This run uses the ASAP7 PDK with modified .lib files. The gates' delay, capacitance and power values were changed, so the results differ from those of the original ASAP7. The other PDK files (.lef, .gds, wire RC) are unchanged.

### src/rtl/int_ctrl_pkg.sv
// -----------------------------------------------------------------------------
// int_ctrl_pkg
// Shared types and constants for the SM83-style interrupt controller.
//   irq_t        : interrupt source numbering (bit index in IE/IF)
//   int_state_t  : controller state encoding (RUN / HALT / DISPATCH)
//   ADDR_IE/IF   : memory-mapped register addresses
//   irq_vec()    : RST vector for a given source index
// -----------------------------------------------------------------------------
package int_ctrl_pkg;

    typedef enum logic [2:0] {
        IRQ_VBLANK = 3'd0,
        IRQ_STAT   = 3'd1,
        IRQ_TIMER  = 3'd2,
        IRQ_SERIAL = 3'd3,
        IRQ_JOYPAD = 3'd4
    } irq_t;

    typedef enum logic [1:0] {
        RUN      = 2'd0,
        HALT     = 2'd1,
        DISPATCH = 2'd2
    } int_state_t;

    localparam logic [15:0] ADDR_IE = 16'hFFFF;
    localparam logic [15:0] ADDR_IF = 16'hFF0F;

    // Vector of source idx: base + idx * stride, zero-extended to 16 bits.
    function automatic logic [15:0] irq_vec(input logic [7:0] base,
                                            input int         stride,
                                            input logic [2:0] idx);
        return {8'h00, base} + 16'(stride * int'(idx));
    endfunction

endpackage

### src/rtl/int_ctrl_prio_enc.sv
// -----------------------------------------------------------------------------
// int_ctrl_prio_enc
// Combinational priority encoder for pending interrupts; the lowest set bit
// wins (source 0 is highest priority).
//   pending : pending request vector (IE & IF)
//   valid   : at least one bit of pending is set
//   index   : index of the lowest set bit (0 when valid=0)
// -----------------------------------------------------------------------------
module int_ctrl_prio_enc #(
    parameter int NUM_IRQ = 5
) (
    input  logic [NUM_IRQ-1:0] pending,
    output logic               valid,
    output logic [2:0]         index
);

    // Scan from the top down so the last hit (lowest index) sticks.
    always_comb begin
        valid = 1'b0;
        index = 3'd0;
        for (int i = NUM_IRQ - 1; i >= 0; i--) begin
            if (pending[i]) begin
                valid = 1'b1;
                index = 3'(i);
            end
        end
    end

endmodule

### src/rtl/int_ctrl.sv
// -----------------------------------------------------------------------------
// int_ctrl
// SM83-style interrupt controller. Holds IE/IF, IME with the one-instruction
// EI delay, and the HALT state; requests dispatch from the sequencer at
// instruction boundaries and supplies the RST vector on acknowledge.
//
// Ports:
//   clk, rst          clock, asynchronous active-high reset
//   irq_pulse         one-cycle source requests, each sets its IF bit
//   addr/wr_en/wr_data/rd_en   CPU bus access to IE (FFFF) and IF (FF0F)
//   rd_data, rd_hit   registered read response, valid the cycle after rd_en
//   instr_done        instruction boundary this cycle
//   ei, di, reti, halt_req     instruction side effects from the decoder
//   irq_req           dispatch request to the sequencer
//   irq_ack           sequencer vector-select pulse during dispatch
//   irq_vector        registered dispatch target, held until the next ack
//   ime, halted       master enable, CPU stalled in HALT
//   halt_bug          one-cycle pulse when HALT is skipped (IME=0, pending)
//
// Handshake: irq_req is a level; in DISPATCH it stays high until a single
// irq_ack cycle, at which point vector, IF and IME are updated on that edge.
// irq_ack seen in any other state has no effect.
// -----------------------------------------------------------------------------
module int_ctrl
    import int_ctrl_pkg::*;
#(
    parameter int         NUM_IRQ    = 5,
    parameter logic [7:0] VEC_BASE   = 8'h40,
    parameter int         VEC_STRIDE = 8
) (
    input  logic               clk,
    input  logic               rst,
    input  logic [NUM_IRQ-1:0] irq_pulse,
    input  logic [15:0]        addr,
    input  logic               wr_en,
    input  logic [7:0]         wr_data,
    input  logic               rd_en,
    output logic [7:0]         rd_data,
    output logic               rd_hit,
    input  logic               instr_done,
    input  logic               ei,
    input  logic               di,
    input  logic               reti,
    input  logic               halt_req,
    output logic               irq_req,
    input  logic               irq_ack,
    output logic [15:0]        irq_vector,
    output logic               ime,
    output logic               halted,
    output logic               halt_bug
);

    localparam logic [1:0] S_RUN      = RUN;
    localparam logic [1:0] S_HALT     = HALT;
    localparam logic [1:0] S_DISPATCH = DISPATCH;

    logic [1:0]         state_q, state_d;
    logic [7:0]         ie_q;
    logic [NUM_IRQ-1:0] if_q, if_d;
    logic               ime_q, ime_d;
    logic               ime_pend_q, ime_pend_d;
    logic               halt_bug_q, halt_bug_d;
    logic [15:0]        vec_q;
    logic [7:0]         rd_data_q;
    logic               rd_hit_q;

    logic [NUM_IRQ-1:0] pending;
    logic               pend_valid;
    logic [2:0]         pend_idx;
    logic               ie_sel, if_sel;
    logic               ack_take;
    logic               go_dispatch;

    assign pending  = ie_q[NUM_IRQ-1:0] & if_q;
    assign ie_sel   = (addr == ADDR_IE);
    assign if_sel   = (addr == ADDR_IF);
    assign ack_take = (state_q == S_DISPATCH) && irq_ack;

    int_ctrl_prio_enc #(.NUM_IRQ(NUM_IRQ)) u_prio_enc (
        .pending (pending),
        .valid   (pend_valid),
        .index   (pend_idx)
    );

    // Outside DISPATCH the request tracks IME & pending directly, so leaving
    // HALT with IME=1 presents the request as soon as RUN is re-entered.
    assign irq_req     = (state_q == S_DISPATCH) || (ime_q && pend_valid);
    assign go_dispatch = (state_q == S_RUN) && instr_done && irq_req;

    // IF: bus write, then ack clear, then source pulses (a pulse always wins).
    always_comb begin
        if_d = if_q;
        if (wr_en && if_sel)
            if_d = wr_data[NUM_IRQ-1:0];
        if (ack_take && pend_valid)
            if_d = if_d & ~(NUM_IRQ'(1) << pend_idx);
        if_d = if_d | irq_pulse;
    end

    // IME / EI delay. A pending EI is promoted at the next boundary; the
    // new EI is recorded after the promotion so back-to-back EIs still work.
    // DI is applied last so it overrides everything else.
    always_comb begin
        ime_d      = ime_q;
        ime_pend_d = ime_pend_q;
        if (instr_done && ime_pend_q) begin
            ime_d      = 1'b1;
            ime_pend_d = 1'b0;
        end
        if (instr_done && ei)
            ime_pend_d = 1'b1;
        if (reti)
            ime_d = 1'b1;
        if (ack_take)
            ime_d = 1'b0;
        if (di) begin
            ime_d      = 1'b0;
            ime_pend_d = 1'b0;
        end
    end

    always_comb begin
        state_d    = state_q;
        halt_bug_d = 1'b0;
        case (state_q)
            S_RUN: begin
                if (go_dispatch)
                    state_d = S_DISPATCH;
                else if (halt_req) begin
                    // With IME=0 and something pending HALT does not stall.
                    if (pend_valid && !ime_q)
                        halt_bug_d = 1'b1;
                    else
                        state_d = S_HALT;
                end
            end
            S_HALT: begin
                if (pend_valid)
                    state_d = S_RUN;
            end
            S_DISPATCH: begin
                if (irq_ack)
                    state_d = S_RUN;
            end
            default: state_d = S_RUN;
        endcase
    end

    always_ff @(posedge clk or posedge rst) begin
        if (rst) begin
            state_q    <= S_RUN;
            ie_q       <= 8'h00;
            if_q       <= '0;
            ime_q      <= 1'b0;
            ime_pend_q <= 1'b0;
            halt_bug_q <= 1'b0;
            vec_q      <= 16'h0000;
            rd_data_q  <= 8'h00;
            rd_hit_q   <= 1'b0;
        end else begin
            state_q    <= state_d;
            if_q       <= if_d;
            ime_q      <= ime_d;
            ime_pend_q <= ime_pend_d;
            halt_bug_q <= halt_bug_d;
            if (wr_en && ie_sel)
                ie_q <= wr_data;
            // A cancelled dispatch (nothing pending at ack) jumps to 0000.
            if (ack_take)
                vec_q <= pend_valid ? irq_vec(VEC_BASE, VEC_STRIDE, pend_idx) : 16'h0000;
            rd_hit_q <= rd_en && (ie_sel || if_sel);
            if (rd_en && if_sel)
                rd_data_q <= {{(8-NUM_IRQ){1'b1}}, if_q};
            else if (rd_en && ie_sel)
                rd_data_q <= ie_q;
            else
                rd_data_q <= 8'h00;
        end
    end

    assign rd_data    = rd_data_q;
    assign rd_hit     = rd_hit_q;
    assign irq_vector = vec_q;
    assign ime        = ime_q;
    assign halted     = (state_q == S_HALT);
    assign halt_bug   = halt_bug_q;

endmodule

### config.mk
export PLATFORM = asap7
export DESIGN_NAME = int_ctrl
export DESIGN_NICKNAME = d
export VERILOG_FILES = /design/src/rtl/int_ctrl_pkg.sv /design/src/rtl/int_ctrl_prio_enc.sv /design/src/rtl/int_ctrl.sv
export SDC_FILE = /design/constraint.sdc
export NUM_CORES = 1
export LEC_CHECK = 0
export ABC_AREA = 1
export BUFFER_PORTS_ARGS = -buffer_cell BUFx2_ASAP7_75t_R
export CAP_MARGIN = 40
export CORE_AREA = 1 1 8.5 8.7
export CORNER = TC
export CTS_CLUSTER_SIZE = 12
export DETAILED_ROUTE_END_ITERATION = 16
export DIE_AREA = 0 0 9.5 9.7
export PLACE_DENSITY = 0.82
export SETUP_SLACK_MARGIN = 15.0
export SKIP_LAST_GASP = 1
export SYNTH_ARGS = -nofsm -noshare
export SYNTH_HDL_FRONTEND = slang
export SYNTH_SLANG_ARGS = --single-unit
export TC_NLDM_LIB_FILES = /design/modified/asap7sc7p5t_AO_RVT_TT_nldm_211120.lib /design/modified/asap7sc7p5t_INVBUF_RVT_TT_nldm_220122.lib /design/modified/asap7sc7p5t_OA_RVT_TT_nldm_211120.lib /design/modified/asap7sc7p5t_SIMPLE_RVT_TT_nldm_211120.lib /design/modified/asap7sc7p5t_SEQ_RVT_TT_nldm_220123.lib
export TNS_END_PERCENT = 50
### constraint.sdc
# times in ps, capacitances in fF
create_clock -name clk -period 450 [get_ports clk]
set_input_delay 45 -clock clk [delete_from_list [all_inputs] [get_ports clk]]
set_output_delay 45 -clock clk [all_outputs]
set_load 0.5 [all_outputs]
### asap7_excerpts/config.mk
# From asap7/config.mk (excerpt)
# A value set with ?= is a default, which the design's own settings replace.
export DONT_USE_CELLS          = *x1p*_ASAP7* *xp*_ASAP7*
export DONT_USE_CELLS          += SDF* ICG*
export MIN_ROUTING_LAYER       ?= M2
export MIN_CLK_ROUTING_LAYER   ?= M4
export MAX_ROUTING_LAYER       ?= M7
### asap7_excerpts/tech.lef
# From asap7/lef/asap7_tech_1x_201209.lef (excerpt)
LAYER M2
  TYPE ROUTING ;
  DIRECTION HORIZONTAL ;
  WIDTH 0.018 ;
  PITCH 0.045 0.036 ;
END M2
LAYER M3
  TYPE ROUTING ;
  DIRECTION VERTICAL ;
  PITCH 0.036 ;
  WIDTH 0.018 ;
END M3
LAYER M4
  TYPE ROUTING ;
  DIRECTION HORIZONTAL ;
  PITCH 0.048 ;
  WIDTH 0.024 ;
END M4
LAYER M5
  TYPE ROUTING ;
  DIRECTION VERTICAL ;
  PITCH 0.048 ;
  WIDTH 0.024 ;
END M5
LAYER M6
  TYPE ROUTING ;
  DIRECTION HORIZONTAL ;
  PITCH 0.064 ;
  WIDTH 0.032 ;
END M6
LAYER M7
  TYPE ROUTING ;
  DIRECTION VERTICAL ;
  PITCH 0.064 ;
  WIDTH 0.032 ;
  TYPE ROUTING ;
  DIRECTION VERTICAL ;
END M7
# From asap7/lef/asap7sc7p5t_28_R_1x_220121a.lef (excerpt)
SITE asap7sc7p5t
  CLASS CORE ;
  SIZE 0.054 BY 0.270 ;
END asap7sc7p5t
### asap7_excerpts/setRC.tcl
# From asap7/setRC.tcl (excerpt)
# Resistance in kohm and capacitance in fF, per um of wire. Final timing uses extracted values instead.
set_layer_rc -layer M2 -resistance 4.62311E-02 -capacitance 1.84542E-01
set_layer_rc -layer M3 -resistance 3.63251E-02 -capacitance 1.53955E-01
set_layer_rc -layer M4 -resistance 2.03083E-02 -capacitance 1.89434E-01
set_layer_rc -layer M5 -resistance 1.93005E-02 -capacitance 1.71593E-01
set_layer_rc -layer M6 -resistance 1.18619E-02 -capacitance 1.76146E-01
set_layer_rc -layer M7 -resistance 1.25311E-02 -capacitance 1.47030E-01
set_wire_rc -signal -resistance 3.23151E-02 -capacitance 1.73323E-01
set_wire_rc -clock -resistance 5.13971E-02 -capacitance 1.44549E-01
### asap7_excerpts/modified/cells.lib
/* modified .lib: these are not the original PDK's values */
/* An excerpt, not the whole library; the values are the modified ones that the flow read. It holds,
   for a selection of cell families, the type with the most instances after synthesis of the first
   run. Some cells of the worst setup path after synthesis of the first run are included. Delay
   tables are given for some arcs of that path, cut to the rows and columns near its slews and
   loads. Further tables are examples, with their first few index points only. Units and nominal
   conditions, the same in each file, are given once. Other cells, attributes and tables are
   omitted. */
/* /design/modified/asap7sc7p5t_AO_RVT_TT_nldm_211120.lib (modified) */
library (asap7sc7p5t_AO_RVT_TT_nldm_211120) {
  delay_model : table_lookup;
  capacitive_load_unit (1,ff);
  leakage_power_unit : "1pW";
  time_unit : "1ps";
  voltage_unit : "1V";
  nom_voltage : 0.7;
  lu_table_template (delay_template_7x7_x1) {
    variable_1 : input_net_transition;
    variable_2 : total_output_net_capacitance;
  }
  cell (AO21x1_ASAP7_75t_R) {
    area : 0.08748;
    leakage_power () {
      value : 54.5999;
    }
    pin (Y) {
      direction : output;
      function : "(A1 * A2) + (B)";
      max_capacitance : 46.08;
      timing () {
        related_pin : "A1";
        timing_sense : positive_unate;
        timing_type : combinational;
        cell_rise (delay_template_7x7_x1) {
          index_1 ("5, 10, 20");
          index_2 ("0.72, 1.44, 2.88");
          values ( \
            "22.3819, 26.7749, 34.7574", \
            "23.8691, 28.26, 36.2352", \
            "26.6009, 30.9964, 38.9879" \
          );
        }
      }
    }
    pin (A1) {
      direction : input;
      capacitance : 0.633868;
      rise_capacitance : 0.633868;
      fall_capacitance : 0.624126;
    }
    pin (A2) {
      direction : input;
      capacitance : 0.649823;
      rise_capacitance : 0.649823;
      fall_capacitance : 0.649355;
    }
    pin (B) {
      direction : input;
      capacitance : 0.65064;
      rise_capacitance : 0.643541;
      fall_capacitance : 0.65064;
    }
  }
}
/* /design/modified/asap7sc7p5t_INVBUF_RVT_TT_nldm_220122.lib (modified) */
library (asap7sc7p5t_INVBUF_RVT_TT_nldm_211120) {
  lu_table_template (delay_template_7x7_x1) {
    variable_1 : input_net_transition;
    variable_2 : total_output_net_capacitance;
  }
  cell (BUFx2_ASAP7_75t_R) {
    area : 0.0729;
    leakage_power () {
      value : 66.8487;
    }
    pin (Y) {
      direction : output;
      function : "A";
      max_capacitance : 92.16;
      timing () {
        related_pin : "A";
        timing_sense : positive_unate;
        timing_type : combinational;
        cell_rise (delay_template_7x7_x1) {
          index_1 ("5, 10");
          index_2 ("1.44, 2.88");
          values ( \
            "20.3955, 24.3887", \
            "22.5365, 26.4457" \
          );
        }
      }
    }
    pin (A) {
      direction : input;
      capacitance : 0.764019;
      rise_capacitance : 0.764019;
      fall_capacitance : 0.763949;
    }
  }
  cell (INVx1_ASAP7_75t_R) {
    area : 0.04374;
    leakage_power () {
      value : 21.9983;
    }
    pin (Y) {
      direction : output;
      function : "!A";
      max_capacitance : 46.08;
      timing () {
        related_pin : "A";
        timing_sense : negative_unate;
        timing_type : combinational;
        cell_rise (delay_template_7x7_x1) {
          index_1 ("5, 10");
          index_2 ("0.72, 1.44");
          values ( \
            "8.84115, 12.5968", \
            "11.1352, 14.8684" \
          );
        }
      }
    }
    pin (A) {
      direction : input;
      capacitance : 0.843102;
      rise_capacitance : 0.843102;
      fall_capacitance : 0.84272;
    }
  }
}
/* /design/modified/asap7sc7p5t_OA_RVT_TT_nldm_211120.lib (modified) */
library (asap7sc7p5t_OA_RVT_TT_nldm_211120) {
  lu_table_template (delay_template_7x7_x1) {
    variable_1 : input_net_transition;
    variable_2 : total_output_net_capacitance;
  }
  cell (OAI21x1_ASAP7_75t_R) {
    area : 0.11664;
    leakage_power () {
      value : 81.2493;
    }
    pin (Y) {
      direction : output;
      function : "(!A1 * !A2) + (!B)";
      max_capacitance : 46.08;
      timing () {
        related_pin : "A1";
        timing_sense : negative_unate;
        timing_type : combinational;
        cell_rise (delay_template_7x7_x1) {
          index_1 ("5, 10, 20");
          index_2 ("0.72, 1.44, 2.88");
          values ( \
            "13.2244, 16.8722, 24.1116", \
            "15.1662, 18.8506, 26.1357", \
            "19.1939, 23.0694, 30.3799" \
          );
        }
      }
    }
    pin (A1) {
      direction : input;
      capacitance : 1.3905;
      rise_capacitance : 1.3905;
      fall_capacitance : 1.37131;
    }
    pin (A2) {
      direction : input;
      capacitance : 1.19062;
      rise_capacitance : 1.19062;
      fall_capacitance : 1.19053;
    }
    pin (B) {
      direction : input;
      capacitance : 1.56336;
      rise_capacitance : 1.56069;
      fall_capacitance : 1.56336;
    }
  }
}
/* /design/modified/asap7sc7p5t_SIMPLE_RVT_TT_nldm_211120.lib (modified) */
library (asap7sc7p5t_SIMPLE_RVT_TT_nldm_211120) {
  lu_table_template (delay_template_7x7_x1) {
    variable_1 : input_net_transition;
    variable_2 : total_output_net_capacitance;
  }
  power_lut_template (power_template_7x7_x1) {
    variable_1 : input_transition_time;
    variable_2 : total_output_net_capacitance;
  }
  cell (AND4x1_ASAP7_75t_R) {
    area : 0.10206;
    leakage_power () {
      value : 47.9065;
    }
    pin (Y) {
      direction : output;
      function : "(A * B * C * D)";
      max_capacitance : 46.08;
      timing () {
        related_pin : "A";
        timing_sense : positive_unate;
        timing_type : combinational;
        cell_rise (delay_template_7x7_x1) {
          index_1 ("5, 10");
          index_2 ("0.72, 1.44");
          values ( \
            "35.926, 41.5532", \
            "37.4658, 43.1411" \
          );
        }
      }
    }
    pin (A) {
      direction : input;
      capacitance : 0.636243;
      rise_capacitance : 0.635005;
      fall_capacitance : 0.636243;
    }
    pin (B) {
      direction : input;
      capacitance : 0.591197;
      rise_capacitance : 0.591197;
      fall_capacitance : 0.579051;
    }
    pin (C) {
      direction : input;
      capacitance : 0.587755;
      rise_capacitance : 0.587755;
      fall_capacitance : 0.573616;
    }
    pin (D) {
      direction : input;
      capacitance : 0.607524;
      rise_capacitance : 0.607524;
      fall_capacitance : 0.593638;
    }
  }
  cell (NAND2x1_ASAP7_75t_R) {
    area : 0.08748;
    leakage_power () {
      value : 38.3189;
    }
    pin (Y) {
      direction : output;
      function : "(!A) + (!B)";
      max_capacitance : 46.08;
      timing () {
        related_pin : "B";
        timing_sense : negative_unate;
        timing_type : combinational;
        cell_rise (delay_template_7x7_x1) {
          index_1 ("5, 10, 20, 40");
          index_2 ("0.72, 1.44");
          values ( \
            "8.50319, 11.5974", \
            "10.2636, 13.3003", \
            "13.4415, 16.9477", \
            "17.9537, 22.7374" \
          );
        }
      }
      internal_power () {
        related_pin : "B";
        rise_power (power_template_7x7_x1) {
          index_1 ("5, 10, 20");
          index_2 ("0.72, 1.44, 2.88");
          values ( \
            "0.246247, 0.256042, 0.263976", \
            "0.236559, 0.244234, 0.253111", \
            "0.226976, 0.232815, 0.241661" \
          );
        }
      }
    }
    pin (A) {
      direction : input;
      capacitance : 1.17832;
      rise_capacitance : 1.17832;
      fall_capacitance : 1.13523;
    }
    pin (B) {
      direction : input;
      capacitance : 1.17849;
      rise_capacitance : 1.17672;
      fall_capacitance : 1.17849;
    }
  }
  cell (NAND3x1_ASAP7_75t_R) {
    area : 0.16038;
    pin (Y) {
      direction : output;
      function : "(!A) + (!B) + (!C)";
      max_capacitance : 46.08;
      timing () {
        related_pin : "A";
        timing_sense : negative_unate;
        timing_type : combinational;
        cell_fall (delay_template_7x7_x1) {
          index_1 ("20, 40");
          index_2 ("0.72, 1.44, 2.88");
          values ( \
            "10.6535, 13.4205, 17.9749", \
            "13.2079, 17.023, 23.0648" \
          );
        }
      }
    }
    pin (A) {
      direction : input;
      capacitance : 1.53936;
      rise_capacitance : 1.53806;
      fall_capacitance : 1.53936;
    }
    pin (B) {
      direction : input;
      capacitance : 1.49979;
      rise_capacitance : 1.49979;
      fall_capacitance : 1.43653;
    }
    pin (C) {
      direction : input;
      capacitance : 1.43752;
      rise_capacitance : 1.43752;
      fall_capacitance : 1.36829;
    }
  }
  cell (NOR2x1_ASAP7_75t_R) {
    area : 0.08748;
    leakage_power () {
      value : 40.2108;
    }
    pin (Y) {
      direction : output;
      function : "(!A * !B)";
      max_capacitance : 46.08;
      timing () {
        related_pin : "A";
        timing_sense : negative_unate;
        timing_type : combinational;
        cell_rise (delay_template_7x7_x1) {
          index_1 ("20, 40");
          index_2 ("0.72, 1.44, 2.88");
          values ( \
            "17.655, 21.8725, 29.3593", \
            "21.9218, 27.0022, 35.8297" \
          );
        }
        cell_fall (delay_template_7x7_x1) {
          index_1 ("20, 40, 80, 160");
          index_2 ("2.88, 5.76");
          values ( \
            "27.8993, 40.1693", \
            "36.7652, 49.4978", \
            "49.5159, 66.5912", \
            "67.1564, 90.5293" \
          );
        }
      }
      timing () {
        related_pin : "B";
        timing_sense : negative_unate;
        timing_type : combinational;
        cell_rise (delay_template_7x7_x1) {
          index_1 ("20, 40, 80");
          index_2 ("1.44, 2.88, 5.76");
          values ( \
            "20.731, 28.3261, 43.0947", \
            "26.7422, 36.4974, 51.676", \
            "34.529, 47.554, 67.9481" \
          );
        }
      }
      internal_power () {
        related_pin : "B";
        rise_power (power_template_7x7_x1) {
          index_1 ("5, 10");
          index_2 ("0.72, 1.44");
          values ( \
            "0.264574, 0.269759", \
            "0.256186, 0.264164" \
          );
        }
      }
    }
    pin (A) {
      direction : input;
      capacitance : 1.04141;
      rise_capacitance : 1.00229;
      fall_capacitance : 1.04141;
    }
    pin (B) {
      direction : input;
      capacitance : 1.05787;
      rise_capacitance : 1.05787;
      fall_capacitance : 1.0553;
    }
  }
  cell (OR4x1_ASAP7_75t_R) {
    area : 0.10206;
    leakage_power () {
      value : 78.1677;
    }
    pin (Y) {
      direction : output;
      function : "(A) + (B) + (C) + (D)";
      max_capacitance : 46.08;
      timing () {
        related_pin : "A";
        timing_sense : positive_unate;
        timing_type : combinational;
        cell_rise (delay_template_7x7_x1) {
          index_1 ("5, 10");
          index_2 ("0.72, 1.44");
          values ( \
            "22.1343, 27.162", \
            "24.9139, 29.9179" \
          );
        }
      }
    }
    pin (A) {
      direction : input;
      capacitance : 0.637907;
      rise_capacitance : 0.637907;
      fall_capacitance : 0.633973;
    }
    pin (B) {
      direction : input;
      capacitance : 0.590485;
      rise_capacitance : 0.578949;
      fall_capacitance : 0.590485;
    }
    pin (C) {
      direction : input;
      capacitance : 0.586121;
      rise_capacitance : 0.574621;
      fall_capacitance : 0.586121;
    }
    pin (D) {
      direction : input;
      capacitance : 0.606938;
      rise_capacitance : 0.593627;
      fall_capacitance : 0.606938;
    }
  }
  cell (TIEHIx1_ASAP7_75t_R) {
    area : 0.04374;
    leakage_power () {
      value : 0.517331;
    }
    pin (H) {
      direction : output;
      function : "1";
    }
  }
}
/* /design/modified/asap7sc7p5t_SEQ_RVT_TT_nldm_220123.lib (modified) */
library (asap7sc7p5t_SEQ_RVT_TT_nldm_220123) {
  lu_table_template (delay_template_7x7) {
    variable_1 : input_net_transition;
    variable_2 : total_output_net_capacitance;
  }
  power_lut_template (passive_power_template_7x1) {
    variable_1 : input_transition_time;
  }
  cell (DFFASRHQNx1_ASAP7_75t_R) {
    area : 0.37908;
    leakage_power () {
      value : 129.85;
    }
    pin (QN) {
      direction : output;
      function : "IQN";
      max_capacitance : 46.08;
      timing () {
        related_pin : "CLK";
        timing_sense : non_unate;
        timing_type : rising_edge;
        cell_fall (delay_template_7x7) {
          index_1 ("5, 10, 20");
          index_2 ("2.88, 5.76");
          values ( \
            "74.6099, 89.5163", \
            "76.5294, 91.4357", \
            "80.2599, 95.1688" \
          );
        }
      }
    }
    pin (CLK) {
      direction : input;
      capacitance : 0.601769;
      rise_capacitance : 0.601769;
      fall_capacitance : 0.599425;
      internal_power () {
        when : "(!D * !RESETN * !SETN * !QN)";
        rise_power (passive_power_template_7x1) {
          index_1 ("5, 10, 20");
          values ( \
            "0.413872, 0.409367, 0.401803" \
          );
        }
      }
    }
    pin (D) {
      direction : input;
      capacitance : 0.730183;
      rise_capacitance : 0.730183;
      fall_capacitance : 0.726382;
    }
    pin (RESETN) {
      direction : input;
      capacitance : 0.961727;
      rise_capacitance : 0.961727;
      fall_capacitance : 0.958521;
    }
    pin (SETN) {
      direction : input;
      capacitance : 1.40329;
      rise_capacitance : 1.40041;
      fall_capacitance : 1.40329;
    }
    ff (IQN,IQNN) {
      clear : "!SETN";
      clocked_on : "CLK";
      next_state : "!D";
      preset : "!RESETN";
    }
  }
}
(results with the modified .lib)
* After elaboration in Yosys (flattened, before gate mapping)
Cells that the tools add are included.
Cells by class: reduce and logical (&&, ||, !) cells 20, add/subtract/negate cells 1, muxes and demuxes 32, bitwise gates (word level) 4, equality and inequality tests 8, shifts and indexed selects 1
Operator list (number):
- 16-bit == test, second input constant | 2
- 8-bit 2-to-1 mux | 3
- 1-bit 2-to-1 mux | 16
- 3-bit 2-to-1 mux | 5
- 1-bit logical AND | 13
- 5-bit AND | 2
- 2-bit 2-to-1 mux | 5
- 5-bit 2-to-1 mux | 2
- 7-bit by 6-bit adder with 8-bit output, first input constant | 1
- 3-bit inequality test, second input constant | 2
- 2-bit case mux with 3 select lines | 1
- 5-bit NOT | 1
- 5-bit bitwise OR | 1
- 1-bit by 3-bit left shift with 5-bit output, first input constant | 1
- 4-bit AND reduction | 1
- 4-bit nonzero test | 1
- 3-bit nonzero test | 1
- 2-bit by 1-bit == test with 1-bit output, second input constant | 1
- 2-bit == test, second input constant | 1
- 2-bit logical NOT | 1
- 1-bit logical OR | 2
- 2-bit by 1-bit inequality test with 1-bit output, second input constant | 1
- 2-bit inequality test, second input constant | 1
- 1-bit logical NOT | 1
Word-level totals: flip-flop bits (word level) 43, word-level logic and storage cells 75, input bits 39, output and inout bits 29

* Longest topological paths before layout
Gate-level depths: netlist of the first run.
word-level depth 11, mapped depth 9, mapped depth without buffers 9

* Cells and area by module
From an unflattened synthesis of the first run, not the netlist that was laid out.
Unflattened totals: cells, all modules 246, area, all modules 31.026 um^2
Modules (own cells, without submodules):
- int_ctrl | instances 1, area each 29.845 um^2, sequential area each 11.751 um^2, cells an instance 235
- int_ctrl_prio_enc | instances 1, area each 1.181 um^2, sequential area each 0.000 um^2, cells an instance 11

* Least setup slack after synthesis of the first run
Ideal clock, no wire load.
path kind flip-flop to flip-flop, from register if_q[0], to register state_q[0], path buffers 0, stages on the path, launching flop included 8, arrival 279.3 ps, required time 422.7 ps, period minus slack after synthesis 306.7 ps, slack 143.3 ps, setup time 27.3 ps, cell sequence DFFASRHQNx1 > NOR2x1 > NOR2x1 > NAND2x2 > NOR2x1 > NOR2x1 > NAND3x1 > NAND2x1
Between the ends: cells in the longest elaborated chain, start to end 7, elaborated cells on any way between the ends 12, those cells by class 3 x eq/ne; 3 x mux; 1 x bitwise; 5 x reduce/logical
Ends and longest elaborated chain:
- start, declared | RTL line int_ctrl.sv:59 | logic [NUM_IRQ-1:0] if_q, if_d;
- start signal, assigned | RTL line int_ctrl.sv:162 | if_q <= if_d;
- 5-bit AND * | RTL line int_ctrl.sv:74 | assign pending = ie_q[NUM_IRQ-1:0] & if_q;
- 1-bit 2-to-1 mux * | RTL line int_ctrl_prio_enc.sv:22 | if (pending[i]) begin
- 1-bit logical AND | RTL line int_ctrl.sv:87 | assign irq_req = (state_q == S_DISPATCH) || (ime_q && pend_valid);
- 1-bit logical OR | RTL line int_ctrl.sv:87
- 1-bit logical AND | RTL line int_ctrl.sv:88 | assign go_dispatch = (state_q == S_RUN) && instr_done && irq_req;
- 3-bit inequality test (no line) / 2-bit 2-to-1 mux (equally long branches)
- 4-bit AND reduction (no line) / 2-bit case mux with 3 select lines (equally long branches)
- end signal, assigned | RTL line int_ctrl.sv:161 | state_q <= state_d;
- end, declared | RTL line int_ctrl.sv:57 | logic [1:0] state_q, state_d;
Every way passes the cells marked *; elsewhere a longest branch is shown, timed or not. A chain may end at the register's enable or synchronous reset.

* Worst setup path in the final report of the first run
from register if_q[0], to output port irq_req
Between the ends: cells in the longest elaborated chain, start to end 4
Ends and longest elaborated chain:
- 5-bit AND | RTL line int_ctrl.sv:74
- 1-bit 2-to-1 mux | RTL line int_ctrl_prio_enc.sv:22
- 1-bit logical AND | RTL line int_ctrl.sv:87
- 1-bit logical OR | RTL line int_ctrl.sv:87
- end, declared | RTL line int_ctrl.sv:45 | output logic irq_req,
Every way passes these cells.

* The excerpt's cells in the synthesized netlist of the first run
Cells by type:
- NAND2x1 | number 43, area of all instances 3.762 um^2
- INVx1 | number 42, area of all instances 1.837 um^2
- DFFASRHQNx1 | number 31, area of all instances 11.751 um^2
- NOR2x1 | number 31, area of all instances 2.712 um^2
- BUFx2 | number 13, area of all instances 0.948 um^2
- NAND3x1 | number 12, area of all instances 1.925 um^2
- OAI21x1 | number 9, area of all instances 1.050 um^2
- AO21x1 | number 9, area of all instances 0.787 um^2
- AND4x1 | number 4, area of all instances 0.408 um^2
- OR4x1 | number 1, area of all instances 0.102 um^2
- TIEHIx1 | number 1, area of all instances 0.044 um^2
- other types (17) | number 34, area of all instances 4.184 um^2
- total | number 230, area of all instances 29.510 um^2

* Worst setup path after synthesis of the first run, arc by arc
Ideal clock, no wire load.
Launch: path kind flip-flop to flip-flop, launch clock arrival 0.0 ps
Arcs:
- DFFASRHQNx1 | arc CLK to QN, edge in and out rise to fall, slew at the input 0.0 ps, load capacitance 3.23 fF, arc delay 74.5 ps, output arrival 74.5 ps
- NOR2x1 | arc B to Y, edge in and out fall to rise, slew at the input 44.8 ps, load capacitance 3.20 fF, arc delay 39.6 ps, output arrival 114.1 ps
- NOR2x1 | arc A to Y, edge in and out rise to fall, slew at the input 51.0 ps, load capacitance 5.75 fF, arc delay 54.2 ps, output arrival 168.3 ps
- NAND2x2 | arc A to Y, edge in and out fall to rise, slew at the input 65.9 ps, load capacitance 3.43 fF, arc delay 33.3 ps, output arrival 201.5 ps
- NOR2x1 | arc B to Y, edge in and out rise to fall, slew at the input 35.4 ps, load capacitance 1.88 fF, arc delay 26.7 ps, output arrival 228.3 ps
- NOR2x1 | arc A to Y, edge in and out fall to rise, slew at the input 29.7 ps, load capacitance 1.54 fF, arc delay 24.9 ps, output arrival 253.2 ps
- NAND3x1 | arc A to Y, edge in and out rise to fall, slew at the input 27.0 ps, load capacitance 1.18 fF, arc delay 13.5 ps, output arrival 266.7 ps
- NAND2x1 | arc B to Y, edge in and out fall to rise, slew at the input 17.2 ps, load capacitance 0.73 fF, arc delay 12.6 ps, output arrival 279.3 ps
End of the path: arrival 279.3 ps, required time 422.7 ps, slack 143.3 ps

(results with the modified .lib)
==> reports/qor.yml, run 1 <==
power.density_mw_per_mm2: 6600
hold-path-cell-count: 3
cts_sinks: 31
worst_pin_slew_ps: 214
end_kind: "output port"
start_kind: "register"
holdCritPathClass: "primary input to register"
dieArea_sq_um: 92.2
cts_root_buf: "BUFx2"
seq_power_share_pct: 41.2
fin_worst_skew_ps: 6.60
cts_tree: "built"
p_clk_share_pct: 35.9
combPwrFrac_pct: 22.9
drive_above_1_share_pct: 30.6
switching_share_pct: 28.2
yosys-top-cells-count: "NAND2x1, INVx1, DFFASRHQNx1, NOR2x1, BUFx2"
ir_worst_vdd_mv: 2.76
post-route-min-period_ps: 398
dieHeight_microns: 9.70
rows: 28
wl_per_cell_microns: 1.28
gp_congestion: 0.548
ys_seq_area_share_pct: 39.8
cts_made_buffers: 5
whs_ps: 3.57
outcome: "finished, final reports clean"
clockBufferDepth: 2
globalRoute.totalOverflow: 0
worstPathRequired_ps: 405
cp_max_fo: 5
reg2regPathDepth: 7
grt_pass1_wl_microns: 855
io_pins: 68
wl_microns: 499
power.total_uw: 249
coreArea_sq_um: 56.3
switchingPower_uw: 70.3
post-cts-setup-buffer-count: 0
cts-resized-gates: 0
first_pass_iters: 3
drt_iter0_drc: 30
synth.distinct_cells: 28
fmax_ghz: 2.52
grt_max_degree: 32
nNetsFinal: 371
grt_pass1_vias: 2121
p_leak_nw: 12.8
avgViaCountPerCell: 5.30
ys_async_sr_fraction_pct: 100
clk_pin_slew_ps: 44
maxSlewHeadroom_pct: 33.0
synth_area_leaders: "DFFASRHQNx1, NAND2x1, NOR2x1"
num-fill-cells: 328
use_m2_pct: 13.9
syn2layout_area_growth_pct: 28.1
seq_area_sq_um: 11.8
portBuffers: 55
synth_top_cell_by_area: "DFFASRHQNx1"
initial_core_util_pct: 52.4
die_x_microns: 9.50
fin_tns_setup_ps: 0
synth-warning-count: 1
dp_hpwl_microns: 407
crit_type: "register to output port"
rsz0062_at_grt: "no"
vias: 2062
synth_seq_cells: 31
netlist_instances: 230
fin_cells: 389
n_antenna_cell: 0
grt.total_usage_pct: 7.24
clk_latency_ps: 69
fin_area_sq_um: 37.8
period_share_pct: 88.4
postRouteAntennaNets: 0
post-place-cells: 368
syn_area_sq_um: 29.5
yosysTopAreaCellShare_pct: 39.8
hold_violations: 0
cp.arrival_ps: 353
grt_util_m4_pct: 3.33
multi_input_area_sq_um: 14.6
setup_viol: 0
synth_ff_type: "DFFASRHQNx1"
grt_use_m3_pct: 13.8
drv_cap: 0
route.detailed.drc: 0
htreeDepth: 2
placed_area_sq_um: 35.9
yosysMostFrequentCell: "NAND2x1"
slew_viol_final: 0
top_usage_layer: "M2"
synth_area_per_cell_sq_um: 0.128
p_int_uw: 179
## per-stage QoR
stage | utilization [%] | worst slack (ps)
floorplan | - | 143
detailed placement | 63.7 | 107
CTS | 67.1 | 50.2
global placement | 63.7 | 113
finish | 67.1 | 52.4
global route | 67.1 | 33.6
## cell usage in the layout (no fill, tap or decap), types with 2 or more instances in the layout
cell type,n
AND2x2,2
AND4x1,4
AO21x1,9
AO21x2,5
AOI21x1,2
BUFx10,3
BUFx2,73
DFFASRHQNx1,31
INVx1,41
INVx2,2
NAND2x1,43
NAND2x2,7
NAND3x1,12
NOR2x1,31
NOR2x2,4
NOR3x1,2
OA211x2,2
OAI21x1,9
TIEHIx1,31
TIELOx1,12
## flip-flops by register name, summed over array words and instances (netlist names)
| register | cells |
|---|---|
| ime_pend_q | 1 |
| rd_hit | 1 |
| ie_q | 8 |
| state_q | 2 |
| if_q | 5 |
| irq_vector | 4 |
| rd_data | 8 |
| ime | 1 |
| halt_bug | 1 |
## worst max-delay path: stages (launching register included)
cell	delay, ps
DFFASRHQNx1	90
NOR2x1	42
NOR2x1	58
NAND2x2	37
AO21x1	31
BUFx2	23
## path summary, 6_finish.rpt
path | startpoint | end | slack, ps
setup / recovery | if_q[0]$_DFF_PP0_ | irq_req | 52
hold / removal | wr_data[4] | ie_q[4]$_DFFE_PP0P_ | 4
setup reg to reg | if_q[0]$_DFF_PP0_ | state_q[0]$_DFFE_PP0P_ | 117
hold reg to reg | irq_vector[5]$_DFFE_PP0P_ | irq_vector[5]$_DFFE_PP0P_ | 69
max in group asynchronous | rst | rd_data[0]$_DFF_PP0_ | 382
min in group asynchronous | rst | state_q[0]$_DFFE_PP0P_ | 24
## power groups by stage
stage	registers (mW)	clock network [mW]	logic, mW
final	0.103	0.0895	0.0572
after global routing	0.103	0.0931	0.0603
after CTS	0.103	0.0905	0.0574
after detailed placement	0.106	0	0.0546
after global placement	0.106	0	0.0543
after floorplan	0.106	0	0.0367
## cells by family after synthesis
logic type	Yosys count	synth area share [%]
flip-flops	31	39.8
other	2	0.296
AO/OA/AOI/OAI	29	10.3
buffers and inverters	58	10.4
AND/OR/NAND/NOR	110	39.2
## layout make-up
class	instances	share of cell area (%)
clock buffers	8	2.58
inverters	44	5.25
multi-input cells	139	38.7
flip-flops and latches	31	31.1
well taps	56	4.32
tie cells	43	4.98
repair buffers	68	13.1
## metal layers
metal | part of all wire (%) | vias to the layer above | wire length, microns
M6 | 0 | 0 | 0
M3 | 48 | 112 | 238
M5 | 9.6 | 0 | 48
M1 | - | 850 | -
M2 | 33 | 1043 | 166
M4 | 9.0 | 57 | 45
M7 | 0 | - | 0
## what timing repair did
item | in CTS | in global routing
endpoints found under the hold margin | 14 | 0
hold buffers | 13 | 0
setup endpoints to repair | 0 | 0
(Power assumes the default switching activity.)
==> inputs of run 2 (changes only) <==
--- a/config.mk
+++ b/config.mk
@@ -5,15 +5,14 @@
 export SDC_FILE = /design/constraint.sdc
 export NUM_CORES = 1
 export LEC_CHECK = 0
-export ABC_AREA = 1
 export BUFFER_PORTS_ARGS = -buffer_cell BUFx2_ASAP7_75t_R
 export CAP_MARGIN = 40
-export CORE_AREA = 1 1 8.5 8.7
+export CORE_AREA = 1 1 7.9 8.1
 export CORNER = TC
 export CTS_CLUSTER_SIZE = 12
 export DETAILED_ROUTE_END_ITERATION = 16
-export DIE_AREA = 0 0 9.5 9.7
-export PLACE_DENSITY = 0.82
+export DIE_AREA = 0 0 8.9 9.1
+export PLACE_DENSITY = 0.84
 export SETUP_SLACK_MARGIN = 15.0
 export SKIP_LAST_GASP = 1
 export SYNTH_ARGS = -nofsm -noshare
(results with the modified .lib)
==> reports/qor.yml, run 2 <==
p_leak_nw: 11.9  # was 12.8 nW
htreeDepth: 2  # unchanged
cts_sinks: 31  # unchanged
hold_end: "ie_q[1]$_DFFE_PP0P_"  # was ie_q[4]$_DFFE_PP0P_
maxSlewHeadroom_pct: 36.2  # was 33.0%
outcome: "finished, final reports clean"  # unchanged
mostFrequentLayoutCell: "BUFx2"  # unchanged
wl_m2_microns: 153  # was 166 microns
synth.distinct_cells: 31  # was 28
post-route-min-period_ps: 417  # was 398 ps
yosysMostFrequentCell: "INVx1"  # was NAND2x1
ir_worst_vdd_mv: 1.52  # was 2.76 mV
portBuffers: 55  # unchanged
min_from: "wr_data[1]"  # was wr_data[4]
reg2regPathDepth: 4  # was 7
grt.total_usage_pct: 7.66  # was 7.24%
drive_above_1_share_pct: 41.6  # was 30.6%
r2r_end: "if_q[4]$_DFF_PP0_"  # was state_q[0]$_DFFE_PP0P_
coreArea_sq_um: 48.1  # was 56.3 sq um
clk_pin_slew_ps: 41  # was 44 ps
cp_max_fo: 5  # unchanged
dr_wl_m3_microns: 216  # was 238 microns
worstPathRequired_ps: 405  # about the same
cts_tree: "built"  # unchanged
hold_violations: 0  # unchanged
m4_length_microns: 70  # was 45 microns
netlist_instances: 173  # was 230
dieHeight_microns: 9.10  # was 9.70 microns
rsz0062_at_grt: "no"  # unchanged
slew_viol_final: 0  # unchanged
grt_pass1_wl_microns: 782  # was 855 microns
timing.rr.start: "if_q[0]$_DFF_PP0_"  # unchanged
fin_tns_setup_ps: 0  # unchanged
gp_congestion: 0.522  # was 0.548
setup_viol: 0  # unchanged
io_pins: 68  # unchanged
syn_area_sq_um: 25.0  # was 29.5 sq um
ys_async_sr_fraction_pct: 100  # unchanged
clockBufferDepth: 2  # unchanged
nNetsFinal: 312  # was 371
period_share_pct: 92.6  # was 88.4%
avgViaCountPerCell: 5.76  # was 5.30
wl_microns: 472  # was 499 microns
first_pass_iters: 3  # unchanged
synth_area_per_cell_sq_um: 0.144  # was 0.128 sq um
crit_type: "register to output port"  # unchanged
holdCritPathClass: "primary input to register"  # unchanged
n_antenna_cell: 0  # unchanged
synth_top_cell_by_area: "DFFASRHQNx1"  # unchanged
yosysTopAreaCellShare_pct: 47.0  # was 39.8%
power.total_uw: 207  # was 249 uW
syn2layout_area_growth_pct: 31.6  # was 28.1%
drt_iter0_drc: 79  # was 30
grt_pass1_vias: 1859  # was 2121
grt_max_degree: 32  # unchanged
globalRoute.totalOverflow: 0  # unchanged
power.density_mw_per_mm2: 6290  # was 6600 mW/mm^2
postRouteAntennaNets: 0  # unchanged
synth-warning-count: 1  # unchanged
cts_root_buf: "BUFx2"  # unchanged
r2r_setup_slack_ps: 108  # was 117 ps
ys_seq_area_share_pct: 47.0  # was 39.8%
clk_latency_ps: 67  # was 69 ps
cts_made_buffers: 5  # unchanged
whs_ps: 2.82  # was 3.57 ps
layout_common_cells: "BUFx2, INVx1, DFFASRHQNx1, TIEHIx1, TIELOx1"  # was BUFx2, NAND2x1, INVx1
yosys-top-cells-count: "INVx1, DFFASRHQNx1, BUFx2, OA21x2, AOI21x1"  # was NAND2x1, INVx1, DFFASRHQNx1, NOR2x1, BUFx2
worst_pin_slew_ps: 204  # was 214 ps
synth_seq_cells: 31  # unchanged
drv_cap: 0  # unchanged
vias: 1879  # was 2062
wl_per_cell_microns: 1.45  # was 1.28 microns
cp.arrival_ps: 372  # was 353 ps
end_kind: "output port"  # unchanged
dieArea_sq_um: 81.0  # was 92.2 sq um
rows: 26  # was 28
post-cts-setup-buffer-count: 0  # unchanged
synth_ff_type: "DFFASRHQNx1"  # unchanged
die_x_microns: 8.90  # was 9.50 microns
synth_area_leaders: "DFFASRHQNx1, INVx1, BUFx2"  # was DFFASRHQNx1, NAND2x1, NOR2x1
dp_hpwl_microns: 382  # was 407 microns
route.detailed.drc: 0  # unchanged
start_kind: "register"  # unchanged
initial_core_util_pct: 51.9  # was 52.4%
hold-path-cell-count: 2  # was 3
fin_worst_skew_ps: 6.31  # was 6.60 ps
fmax_ghz: 2.40  # was 2.52 GHz
## run 2: worst max-delay path by stage
| stage | from | to | slack (ps) | cells past startpoint |
|---|---|---|---|---|
| floorplan | ie_q[3]$_DFFE_PP0P_ | halt_bug$_DFF_PP0_ | 139 | 4 |
| global placement | ie_q[3]$_DFFE_PP0P_ | irq_req | 118 | 5 |
| detailed placement | ie_q[3]$_DFFE_PP0P_ | irq_req | 113 | 5 |
| CTS | ie_q[3]$_DFFE_PP0P_ | irq_req | 31 | 5 |
| global route | ie_q[3]$_DFFE_PP0P_ | irq_req | 22 | 5 |
| finish | ie_q[3]$_DFFE_PP0P_ | irq_req | 33 | 5 |
## run 2: worst max-delay path, stage by stage, from the launching register on
cell and delay [ps]:
DFFASRHQNx1 105, OA22x2 57, OA211x2 59, INVx1 24, AO22x1 35, BUFx2 24
## run 2: where the power goes
part           switching (mW)  total [mW]  internal [mW]
clock network          0.0325      0.0714         0.0389
logic                  0.0177      0.0379         0.0202
registers             0.00321      0.0975         0.0942
## run 2: cells by family after synthesis
group,Yosys count,share of synthesized area (%)
AO/OA/AOI/OAI,48,24.9
buffers and inverters,49,10.1
flip-flops,31,47.0
AND/OR/NAND/NOR,43,17.7
other,2,0.350
## run 2: routing by layer
metal | GRT usage (%) | up-vias | share of wire [%]
M1 | - | 736 | -
M2 | 14.6 | 982 | 32
M3 | 15.1 | 130 | 46
M4 | 4.37 | 31 | 15
M5 | 3.60 | 0 | 6.8
M6 | 0 | 0 | 0
M7 | 0 | - | 0
## run 2: what timing repair did
action | 4_1_cts | 5_1_grt
endpoints found under the hold margin | 8 | 2
gates resized for setup | 0 | 0
hold buffers | 8 | 2
## run 2: area by class of cell
| class | count | area, sq um |
|---|---|---|
| timing repair buffer | 65 | 4.74 |
| clock buffer | 8 | 0.787 |
| multi-input combinational | 91 | 10.6 |
| tap | 52 | 1.52 |
| tie | 43 | 1.88 |
| sequential | 31 | 11.8 |
| inverter | 36 | 1.59 |
| fill | 274 | 15.3 |
## run 2: stage by stage
stage               setup WS [ps]  util (%)  std cells  cell area, sq um
floorplan                     139         -        214              26.8
global placement              118      65.2        308              31.4
detailed placement            113      65.2        308              31.4
CTS                          30.5      68.0        324              32.7
global route                 22.2      68.3        326              32.9
finish                       33.2      68.3        326              32.9
